===== src/rtl/mul_iter_unit.sv =====
// Iterative shift-add multiplier for MUL/MLA. Retires BITS_PER_CYCLE
// multiplier bits per RUN cycle and keeps the low 32 bits of the product.
// Handshake: i_start_w is taken in any state other than RUN; the unit then
// stalls the core while busy and reports the result with a one-cycle
// o_done_w pulse that carries the register-file write and N/Z strobes.
module mul_iter_unit #(
  parameter int BITS_PER_CYCLE = 1,
  parameter bit EARLY_TERM     = 1'b0
) (
  input  logic        i_clk_w,
  input  logic        i_rst_w,
  input  logic        i_start_w,
  input  logic        i_accumulate_w,
  input  logic        i_set_flags_w,
  input  logic [31:0] i_op_a_w,
  input  logic [31:0] i_op_b_w,
  input  logic [31:0] i_acc_w,
  input  logic [3:0]  i_dest_addr_w,
  output logic        o_busy_w,
  output logic        o_stall_w,
  output logic        o_done_w,
  output logic [31:0] o_result_w,
  output logic [3:0]  o_dest_addr_w,
  output logic        o_reg_write_w,
  output logic        o_flags_write_w,
  output logic        o_n_w,
  output logic        o_z_w
);

  localparam int          K     = BITS_PER_CYCLE;
  localparam int          STEPS = 32 / K;
  localparam logic [5:0]  LAST  = 6'(STEPS - 1);

  if (!(K == 1 || K == 2 || K == 4)) begin : g_bad_bits_per_cycle
    $error("mul_iter_unit: BITS_PER_CYCLE must be 1, 2 or 4");
  end

  typedef enum logic [1:0] {IDLE, RUN, DONE} state_t;

  state_t      state_q;
  logic [31:0] mcand_q;
  logic [31:0] mplier_q;
  logic [31:0] prod_q;
  logic [31:0] result_q;
  logic [5:0]  count_q;
  logic [3:0]  dest_q;
  logic        sflag_q;
  logic        n_q;
  logic        z_q;

  logic [31:0] partial;
  logic [31:0] prod_d;
  logic [31:0] mplier_d;
  logic        last_step;
  logic        accept;

  // Partial product for the low multiplier group and the RUN exit test.
  always_comb begin
    partial = '0;
    for (int i = 0; i < K; i++) begin
      if (mplier_q[i]) partial = partial + (mcand_q << i);
    end
    prod_d    = prod_q + partial;
    mplier_d  = mplier_q >> K;
    last_step = (count_q == LAST) || (EARLY_TERM && (mplier_d == '0));
  end

  assign accept = i_start_w && (state_q != RUN);

  // State machine and datapath; result/flags are captured on the last RUN step.
  always_ff @(posedge i_clk_w or posedge i_rst_w) begin
    if (i_rst_w) begin
      state_q  <= IDLE;
      mcand_q  <= '0;
      mplier_q <= '0;
      prod_q   <= '0;
      result_q <= '0;
      count_q  <= '0;
      dest_q   <= '0;
      sflag_q  <= 1'b0;
      n_q      <= 1'b0;
      z_q      <= 1'b0;
    end else begin
      case (state_q)
        RUN: begin
          prod_q   <= prod_d;
          mcand_q  <= mcand_q << K;
          mplier_q <= mplier_d;
          count_q  <= count_q + 6'd1;
          if (last_step) begin
            state_q  <= DONE;
            result_q <= prod_d;
            n_q      <= prod_d[31];
            z_q      <= (prod_d == '0);
          end
        end
        default: begin
          // IDLE and DONE both accept a new operation.
          if (accept) begin
            state_q  <= RUN;
            mcand_q  <= i_op_a_w;
            mplier_q <= i_op_b_w;
            prod_q   <= i_accumulate_w ? i_acc_w : 32'd0;
            dest_q   <= i_dest_addr_w;
            sflag_q  <= i_set_flags_w;
            count_q  <= '0;
          end else begin
            state_q  <= IDLE;
          end
        end
      endcase
    end
  end

  assign o_busy_w        = (state_q == RUN);
  assign o_stall_w       = (state_q == RUN) | (i_start_w & (state_q != RUN));
  assign o_done_w        = (state_q == DONE);
  assign o_result_w      = result_q;
  assign o_dest_addr_w   = dest_q;
  // R15 is never written by this unit.
  assign o_reg_write_w   = (state_q == DONE) && (dest_q != 4'd15);
  assign o_flags_write_w = (state_q == DONE) && sflag_q;
  assign o_n_w           = n_q;
  assign o_z_w           = z_q;

endmodule

===== config.mk =====
export PLATFORM = ihp-sg13g2
export DESIGN_NAME = mul_iter_unit
export DESIGN_NICKNAME = d
export VERILOG_FILES = /design/src/rtl/mul_iter_unit.sv
export SDC_FILE = /design/constraint.sdc
export NUM_CORES = 1
export LEC_CHECK = 0
export ABC_AREA = 1
export BUFFER_PORTS_ARGS = -buffer_cell sg13g2_buf_2
export CAP_MARGIN = 10
export CELL_PAD_IN_SITES_DETAIL_PLACEMENT = 1
export CELL_PAD_IN_SITES_GLOBAL_PLACEMENT = 2
export CORE_MARGIN = 20
export CORE_UTILIZATION = 32
export DETAILED_ROUTE_END_ITERATION = 16
export PLACE_DENSITY_LB_ADDON = 0.1
export SKIP_LAST_GASP = 1
export SLEW_MARGIN = 30
export SYNTH_ARGS = -nofsm -noshare
export SYNTH_HDL_FRONTEND = slang
export SYNTH_SLANG_ARGS = --single-unit

===== constraint.sdc =====
create_clock -name i_clk_w -period 2.75 [get_ports i_clk_w]
set_input_delay 0.1375 -clock i_clk_w [delete_from_list [all_inputs] [get_ports i_clk_w]]
set_output_delay 0.1375 -clock i_clk_w [all_outputs]
set_load 0.01 [all_outputs]

==> results of run 1 <==
## cells in the mapped netlist, types with 3 or more instances
master / instances
nand2b_1: 18
buf_2: 3
a22oi_1: 31
nor2_1: 62
nor2b_1: 5
inv_1: 76
xor2_1: 8
nand3_1: 81
nand2_1: 248
mux2_1: 14
xnor2_1: 21
nand2_2: 46
and3_1: 7
o21ai_1: 48
dfrbpq_1: 142
a21oi_1: 54
buf_1: 43
nor3_1: 23
## metrics by stage
stage / worst slack, ns / util
after floorplan: 0.437 / -
after global placement: 0.120 / 0.367
after detailed placement: 0.0777 / 0.367
after CTS: 0.0503 / 0.443
after global routing: -0.0411 / 0.446
final: 0.247 / 0.446
## flip-flops by register name, summed over array words and instances, names as in the netlist
| signal | count |
|---|---|
| o_dest_addr_w | 4 |
| o_result_w | 32 |
| prod_q | 32 |
| mcand_q | 32 |
| mplier_q | 32 |
| o_z_w | 1 |
| count_q | 6 |
| sflag_q | 1 |
| state_q | 2 |
## kinds of logic (layout without fill, tap and decap cells)
logic type / after synthesis / count (layout) / share of synthesized area
flops: 142 / 142 / 0.502
mux: 14 / 14 / 0.0183
buf+inv: 124 / 496 / 0.0584
simple gates: 501 / 501 / 0.298
compound gates: 136 / 136 / 0.0939
xor+xnor: 29 / 29 / 0.0304
## repair_timing
action	in CTS	in global routing
setup buffers	0	10
resized for setup	0	13
hold buffers	100	0
endpoints found under the hold margin	100	0
endpoints found under the setup margin	0	6
## worst min path at each step
stage / start / endpoint / slack [ns] / cells after the start
floorplan: i_op_b_w[31] / mplier_q[31] / 0.25 / 2
global placement: count_q[4] / count_q[4] / 0.28 / 2
detailed placement: count_q[4] / count_q[4] / 0.29 / 2
CTS: i_op_b_w[0] / mplier_q[0] / 0.009 / 3
global route: i_op_b_w[0] / mplier_q[0] / 0.02 / 3
finish: i_op_b_w[0] / mplier_q[0] / 0.02 / 3
## area by class of cell
cell class,instances,share of cell area
inverter,77,0.0226
timing repair buffer,356,0.200
multi-input combinational,680,0.326
clock inverter,14,0.00403
sequential,142,0.368
clock buffer,49,0.0796
## report_power, final
group | total (mW) | switching, mW | internal [mW]
Clock | 2.53 | 0.786 | 1.74
Combinational | 2.95 | 1.77 | 1.18
Sequential | 4.47 | 0.363 | 4.11
## per-layer routing
metal   share of wire  routed length [um]  vias to the layer above  global-route usage
Metal1              -                   -                     3926                   -
Metal4         0.0043                 156                        0                   0
Metal5              0                   0                        -                   0
Metal2           0.52               18700                     3266               0.180
Metal3           0.48               17100                       23               0.132
## cell usage in the layout, fill, tap and decap left out
| master | count |
|---|---|
| dlygate4sd3_1 | 100 |
| buf_8 | 34 |
| nand2b_1 | 18 |
| nor2b_2 | 1 |
| nand4_1 | 2 |
| nor2_1 | 61 |
| nand3b_1 | 1 |
| and2_1 | 2 |
| o21ai_1 | 48 |
| buf_16 | 16 |
| nor3_1 | 20 |
| xnor2_1 | 21 |
| inv_2 | 1 |
| and3_1 | 7 |
| inv_1 | 89 |
| nand2_2 | 53 |
| xor2_1 | 8 |
| buf_1 | 102 |
| a21oi_2 | 1 |
| nand2_1 | 241 |
| inv_4 | 1 |
| mux2_1 | 14 |
| dfrbpq_1 | 141 |
| nor3_2 | 5 |
| nand3_1 | 81 |
| nand2b_2 | 1 |
| dfrbpq_2 | 1 |
| nor2_2 | 3 |
| a21o_1 | 2 |
| a21oi_1 | 54 |
| buf_2 | 153 |
| a22oi_1 | 31 |
| nor2b_1 | 5 |
## worst max-delay path: cells and delay by family (launching register included)
family | cells | cell delay (ns)
xor gates and xnor gates | 1 | 0.15
buffers and inverters | 1 | 0.10
AOI/OAI and AO/OA | 2 | 0.17
and+or+nand+nor | 33 | 1.75
DFF | 1 | 0.23
==> impl_metrics.toml, run 1 <==
[outcome]
status = "finished, violations left"
violations = "max-fanout violations"

[finish]
multi_input_area_um2 = 6150
final_layout_size_suffix_gt1_frac = 0.205
nets = 1411
diodes = 0
nFillCells = 2949
design_area_um2 = 18900
final_cells = 1318
area_delta_synth_final_pct = 36.3
ff_latch_area_um2 = 6960

[worst_setup_path]
slowest_delay_ns = 0.23
reg2reg_depth = 37
startpoint_type = "flop"
crit_top_cell = "nand2_2"
worstSetupEndpoint = "prod_q[31]"
criticalPathCategory = "flop to flop"
r2r-start = "mplier_q[0]"
reg2reg_slack_ns = 0.25
cp.arrival_ns = 2.74
critPathRequiredTime_ns = 2.99
slowest_stage = "dfrbpq_2"
startpoint = "mplier_q[0]"
path_max_fanout = 8
reg2reg_to = "prod_q[31]"
setup.worst_path.end_class = "flop"

[routing]
routed-via-count = 7215
ant_nets = 0
drc = 0
first_pass_iters = 4
wire_per_inst_um = 27.2
initialDrtViolationCount = 231
totalWireLength_mm = 35.9
via_per_inst = 5.47

[clocking]
root_buffer = "buf_8"
cts_tree = "built"
numCtsBuffers = 49
cts_buffer_depth = 3
clock_latency_ns = 0.37
cts.sinks = 142
htree_num_levels = 5
clk_pin_slew_ns = 0.03

[floorplan]
die_h_um = 248
dieArea_um2 = 61600
start_util = 0.327
ios = 148
core_area_um2 = 42400
die_w_um = 248
core.rowCount = 54
taps = 0

[grt]
track_usage = 0.0770
grt_start_max_net_pins = 17
first_global_vias = 8141
antenna_found_initial = 0
grt_pass1_wl_mm = 54.9
overflow = 0

[run]
drv_cap = 0

[pwr]
finalPower_mw = 9.95
powerDensity_nw_per_um2 = 526
p_leak_nw = 1500
ir_drop_uv = 12500

[synth]
ys_types = 29
synth_warnings = 1
syn_nets = 1051
synth_top_area_share = 0.502
yosysSeqAreaShare = 0.502
synth_area_leaders = "dfrbpq_1, nand2_1, nand3_1"
avgSynthCellArea_um2 = 14.7
yosysTopAreaCell = "dfrbpq_1"
syn-cell-area_um2 = 13900
ys_seq_elements = 142
synthCells = 946
ys_dominant_reg_cell = "dfrbpq_1"

[sta]
rsz0062_at_grt = "true"
worst_pin_slew_ns = 0.681
finClkSkew_ns = 0.00608
fmax_mhz = 400
hold_viol = 0
finalSetupTns_ns = 0
relSlewSlack = 0.729
finalCritPeriodShare = 0.910
drv_fanout = 1
period_needed_ns = 2.50
fin_hold_ws_ns = 0.0153
maxSlewViolCount = 0
setup_viol = 0

[min_path]
hp-class = "input pin to flop"

[place]
dp_cells = 1145
postPlaceCellArea_um2 = 15600
portBuffers = 147
gp_congestion = 0.520
dpl.hpwl_mm = 27.6
No activity file was read; power rests on OpenSTA's default activity.
==> inputs of run 2 (changes only) <==
ABC_AREA = 0   (was 1)
CORE_UTILIZATION = 34   (was 32)
==> run 2 against run 1 <==
The flow still finishes with violations (max-fanout violations); clock power barely moved; clock-buffer cell count stayed put; via count grew 33%; core utilization up 0.28 points; total power up 3.4%; synthesized cell count up 28%; critical path depth is 19 lower; setup slack got worse by 0.075 ns; register-to-register slack worse by 0.07 ns; sequential cell count is the same; area after synthesis up 24%.
==> impl_metrics.toml, run 2 <==
[outcome]
status = "finished, violations left"
violations = "max-fanout violations"

[routing]
wl_metal3_mm = 20.5
wl_metal4_um = 588
wire_per_inst_um = 29.2
totalWireLength_mm = 46.7
drc = 0
highest_layer = "Metal4"
via_per_inst = 6.00
drt-metal2-wl_mm = 25.6
initialDrtViolationCount = 435
routed-via-count = 9598
ant_nets = 0
first_pass_iters = 4

[pwr]
switching_share = 0.311
ir_drop_uv = 13100
seqPwrFrac = 0.434
combPwrFrac = 0.319
finalPower_mw = 10.3
p_int_mw = 7.09
clkPwrFrac = 0.247
p_leak_nw = 1690
powerDensity_nw_per_um2 = 466
total_switching_power_mw = 3.20

[sta]
setup_viol = 0
worst_pin_slew_ns = 0.338
relSlewSlack = 0.865
fmax_mhz = 388
period_needed_ns = 2.58
drv_fanout = 1
finalCritPeriodShare = 0.937
maxSlewViolCount = 0
setup_ws_ns = 0.172
hold_viol = 0
finClkSkew_ns = 0.0113
rsz0062_at_grt = "true"

[clocking]
cts.sinks = 142
cts_tree = "built"
clk_pin_slew_ns = 0.03
cts_buffer_depth = 3
root_buffer = "buf_8"
clock_latency_ns = 0.38
htree_num_levels = 5
numCtsBuffers = 49

[floorplan]
core.rowCount = 58
taps = 0
die_w_um = 265
dieArea_um2 = 70200
ios = 148
core_area_um2 = 49300
start_util = 0.349
die_h_um = 265

[synth]
synth_area_leaders = "dfrbpq_1, o21ai_1, nand2_1"
ys_dominant_reg_cell = "dfrbpq_1"
synth_warnings = 1
synthTopCellsByCount = "nand2_1, o21ai_1, dfrbpq_1"
ys_seq_elements = 142
syn-cell-area_um2 = 17200
ys_types = 33
avgSynthCellArea_um2 = 14.2
yosysTopAreaCell = "dfrbpq_1"
yosysMostFrequentCell = "nand2_1"
yosysSeqAreaShare = 0.404
synthCells = 1214
syn_nets = 1319
synth_top_area_share = 0.404

[run]
drv_cap = 0

[min_path]
hp-class = "input pin to flop"
hold_depth = 4
hold_start = "i_op_a_w[6]"
worstHoldEndpoint = "mcand_q[6]"

[worst_setup_path]
cp.arrival_ns = 2.82
setup.worst_path.end_class = "flop"
criticalPathCategory = "flop to flop"
reg2reg_depth = 18
r2r-start = "prod_q[2]"
startpoint_type = "flop"
reg2reg_slack_ns = 0.17
reg2reg_to = "o_result_w[31]"
critPathRequiredTime_ns = 2.99
path_max_fanout = 4

[place]
dpl.hpwl_mm = 37.0
portBuffers = 147
dpl_worst_slack_ns = 0.0437
gp_congestion = 0.522

[grt]
first_global_vias = 10312
grt_pass1_wl_mm = 71.1
antenna_found_initial = 0
track_usage = 0.0867
grt_start_max_net_pins = 17
overflow = 0

[finish]
final_layout_size_suffix_gt1_frac = 0.158
layout_common_cells = "buf_1, nand2_1, buf_2"
diodes = 0
nets = 1692
final_common_cell = "buf_1"
area_delta_synth_final_pct = 28.3
## run 2: cell types whose count changed after synthesis, sizes merged, moves of 23 or more
| cell | change |
|---|---|
| a21oi | +57 |
| nand3 | -54 |
| nand2 | -126 |
| buf | +73 |
| o21ai | +108 |
| inv | -39 |
| and2 | +75 |
| a221oi | +28 |
| xnor2 | +23 |
## run 2: timing repair
action,4_1_cts,5_1_grt
endpoints found under the hold margin,64,2
gates resized for setup,0,44
setup buffers,0,23
hold buffers,64,2
endpoints found under the setup margin,0,7
## run 2: cell type report
cell class | count | area, um2
Fill cell | 3527 | 27200
Timing Repair Buffer | 442 | 4190
Clock inverter | 14 | 76.2
Multi-Input combinational cell | 914 | 9120
Sequential cell | 142 | 6980
Inverter | 38 | 210
Clock buffer | 49 | 1500
## run 2: critical path, stage by stage, from the launching register on
cell and delay (ns):
dfrbpq_1 0.22, nand2_2 0.07, a221oi_1 0.19, a21o_1 0.18
a22oi_1 0.07, buf_2 0.11, buf_1 0.08, o21ai_1 0.19
a21oi_2 0.12, buf_1 0.12, nor4_1 0.18, nor4_2 0.09
o21ai_1 0.14, a221oi_1 0.11, buf_2 0.11, nor3_1 0.12
or3_1 0.14, xor2_1 0.15, a21oi_1 0.08
## run 2: how the worst max path moves through the flow
stage,slack (ns),startpoint,endpoint,cells past startpoint
floorplan,0.50,mplier_q[0],o_z_w,16
global placement,0.05,prod_q[5],o_z_w,16
detailed placement,0.04,mplier_q[0],o_z_w,17
CTS,0.02,mplier_q[0],o_z_w,17
global route,-0.06,mcand_q[7],o_z_w,16
finish,0.17,prod_q[2],o_result_w[31],18
## run 2: per-layer routing
| layer | vias up | GRT usage |
|---|---|---|
| Metal4 | 0 | 0 |
| Metal1 | 5043 | - |
| Metal3 | 93 | 0.139 |
| Metal2 | 4462 | 0.216 |
| Metal5 | - | 0 |
## run 2: through the flow
stage          hold WS [ns]  instance area, um2  setup TNS [ns]  cells  utilization
2_1_floorplan         0.247               17200               0   1214            -
3_3_place_gp          0.268               19100               0   1447        0.387
3_5_place_dp          0.277               19100               0   1447        0.387
4_1_cts             0.00115               21700               0   1574        0.441
5_1_grt             0.00387               22100          -0.152   1599        0.448
6_report             0.0249               22100               0   1599        0.448
## run 2: kinds of logic (layout without fill, tap and decap cells)
logic type,count (synthesis),in the layout,synth area share
AOI/OAI and AO/OA,363,363,0.210
xor gates and xnor gates,74,74,0.0624
buffers and inverters,158,543,0.0702
DFF,142,142,0.404
muxes,32,32,0.0337
and+or+nand+nor,445,445,0.219
## run 2: power by group through the flow
stage,sequential (mW),combinational [mW],clock [mW]
2_1_floorplan,4.15,2.34,0
3_3_place_gp,4.46,3.13,0
3_5_place_dp,4.46,3.15,0
4_1_cts,4.45,3.22,2.58
5_1_grt,4.56,3.66,2.68
6_report,4.46,3.28,2.54
==> inputs of run 3 (changes only) <==
BUFFER_PORTS_ARGS = unset   (was -buffer_cell sg13g2_buf_2)
CORE_UTILIZATION = 35   (was 34)
DONT_BUFFER_PORTS = 1   (was unset)
==> run 3 against run 2 <==
The run ends with negative hold slack, max-fanout violations unresolved; highest routed layer is now Metal5; cell count shrank 7.1%; clock power is essentially flat; register-to-register slack is essentially flat; non-clock buffer count shrank 113; combinational power shrank 7.9%; sequential share of layout area grew 0.72 points; via count shrank 3.6%; core utilization grew 0.28 points; die area shrank 2.4%; total power shrank 1.7%; global-route usage grew 0.28 points.
==> impl_metrics.toml, run 3 (synthesis results as in run 2) <==
[outcome]
violations = "negative hold slack, max-fanout violations"
status = "finished, violations left"

[finish]
area_delta_synth_final_pct = 25.0
design_area_um2 = 21500
nFillCells = 3339
multi_input_area_um2 = 9080
final_common_cell = "buf_1"
layout_common_cells = "buf_1, nand2_1, o21ai_1"
utilization = 0.451
final_cells = 1486
nets = 1579
final_layout_size_suffix_gt1_frac = 0.0498
ff_latch_area_um2 = 6960
diodes = 0

[routing]
routed-via-count = 9255
first_pass_iters = 4
totalWireLength_mm = 47.1
highest_layer = "Metal5"
wl_metal4_um = 483
via_per_inst = 6.23
drc = 0
initialDrtViolationCount = 330
wire_per_inst_um = 31.7
wl_metal3_mm = 20.7
ant_nets = 0
drt-metal2-wl_mm = 26.0

[floorplan]
ios = 148
taps = 0
core_area_um2 = 47700
core.rowCount = 57
die_w_um = 262
die_h_um = 262
dieArea_um2 = 68500
start_util = 0.361

[run]
drv_cap = 0

[pwr]
combPwrFrac = 0.299
finalPower_mw = 10.1
switching_share = 0.314
powerDensity_nw_per_um2 = 470
p_int_mw = 6.94
p_leak_nw = 1650
clkPwrFrac = 0.253
seqPwrFrac = 0.448
ir_drop_uv = 19700
total_switching_power_mw = 3.17

[clocking]
clock_latency_ns = 0.38
clk_pin_slew_ns = 0.03
htree_num_levels = 5
numCtsBuffers = 49
cts_buffer_depth = 3
cts.sinks = 142
root_buffer = "buf_8"
cts_tree = "built"

[grt]
track_usage = 0.0895
overflow = 0
grt_pass1_wl_mm = 71.7
antenna_found_initial = 0
first_global_vias = 10001
grt_start_max_net_pins = 76

[worst_setup_path]
criticalPathCategory = "flop to flop"
startpoint_type = "flop"
critPathRequiredTime_ns = 3.01
path_max_fanout = 8
cp.arrival_ns = 2.83
setup.worst_path.end_class = "flop"
r2r-start = "mplier_q[0]"
startpoint = "mplier_q[0]"

[sta]
finClkSkew_ns = 0.0223
fmax_mhz = 388
relSlewSlack = 0.826
drv_fanout = 1
hold_viol = 15
rsz0062_at_grt = "true"
setup_viol = 0
fin_hold_ws_ns = -0.0473
maxSlewViolCount = 0
finalCritPeriodShare = 0.938
period_needed_ns = 2.58
worst_pin_slew_ns = 0.437

[place]
portBuffers = 0
gp_congestion = 0.520
dp_cells = 1276
dpl.hpwl_mm = 36.0
postPlaceCellArea_um2 = 17600

[min_path]
hold_start = "i_start_w"
hp-class = "input pin to flop"
-- run 3: what timing repair did --
action / CTS / global route
hold endpoints to repair: 100 / 3
hold buffers: 136 / 1
endpoints found under the setup margin: 0 / 6
resized for setup: 0 / 8
setup buffers: 0 / 10
-- run 3: layout make-up --
type,instances,area share
clock buffers,49,0.0699
clock inverters,14,0.00354
inverters,38,0.00970
multi-input cells,914,0.422
flip-flops and latches,142,0.323
repair buffers,329,0.171
-- run 3: worst paths after layout --
path	to	slack (ns)	cells after the start
worst max register to register	prod_q[30]	0.17	18
max in group asynchronous	prod_q[9]	2.00	4
worst min register to register	mplier_q[30]	0.28	2
min in group asynchronous	state_q[1]	0.10	2
worst max-delay path	prod_q[30]	0.17	18
worst min-delay path	mcand_q[20]	-0.05	3
-- run 3: through the flow --
stage / TNS (ns) / worst slack [ns] / hold slack [ns]
after floorplan: 0 / 0.505 / 0.247
after global placement: 0 / 0.131 / 0.254
after detailed placement: 0 / 0.0692 / 0.256
after CTS: 0 / 0.0451 / 0.000330
after global routing: -0.0931 / -0.0320 / -0.0245
final: 0 / 0.171 / -0.0473
-- run 3: power by group through the flow --
stage	Combinational (mW)	Sequential [mW]	Clock, mW
final	3.02	4.53	2.56
after global routing	3.39	4.63	2.71
after CTS	3.01	4.55	2.60
after detailed placement	2.87	4.56	0
after global placement	2.84	4.57	0
after floorplan	2.34	4.15	0
-- run 3: routing by layer --
| metal | vias up | track usage |
|---|---|---|
| Metal1 | 4813 | - |
| Metal4 | 2 | 0 |
| Metal3 | 83 | 0.142 |
| Metal5 | - | 0 |
| Metal2 | 4357 | 0.225 |
-- run 3: worst max-delay path, cell delays in order, from the launching register on --
cell and delay, ns:
dfrbpq_1 0.23, buf_8 0.12, buf_1 0.09, a21oi_1 0.10
nor4_1 0.07, o21ai_1 0.17, o21ai_1 0.10, a22oi_1 0.13
buf_1 0.11, a21oi_2 0.12, o21ai_1 0.17, nand4_1 0.17
a221oi_1 0.21, and4_1 0.18, o21ai_1 0.10, buf_1 0.10
a21o_1 0.12, a221oi_1 0.13, inv_1 0.05
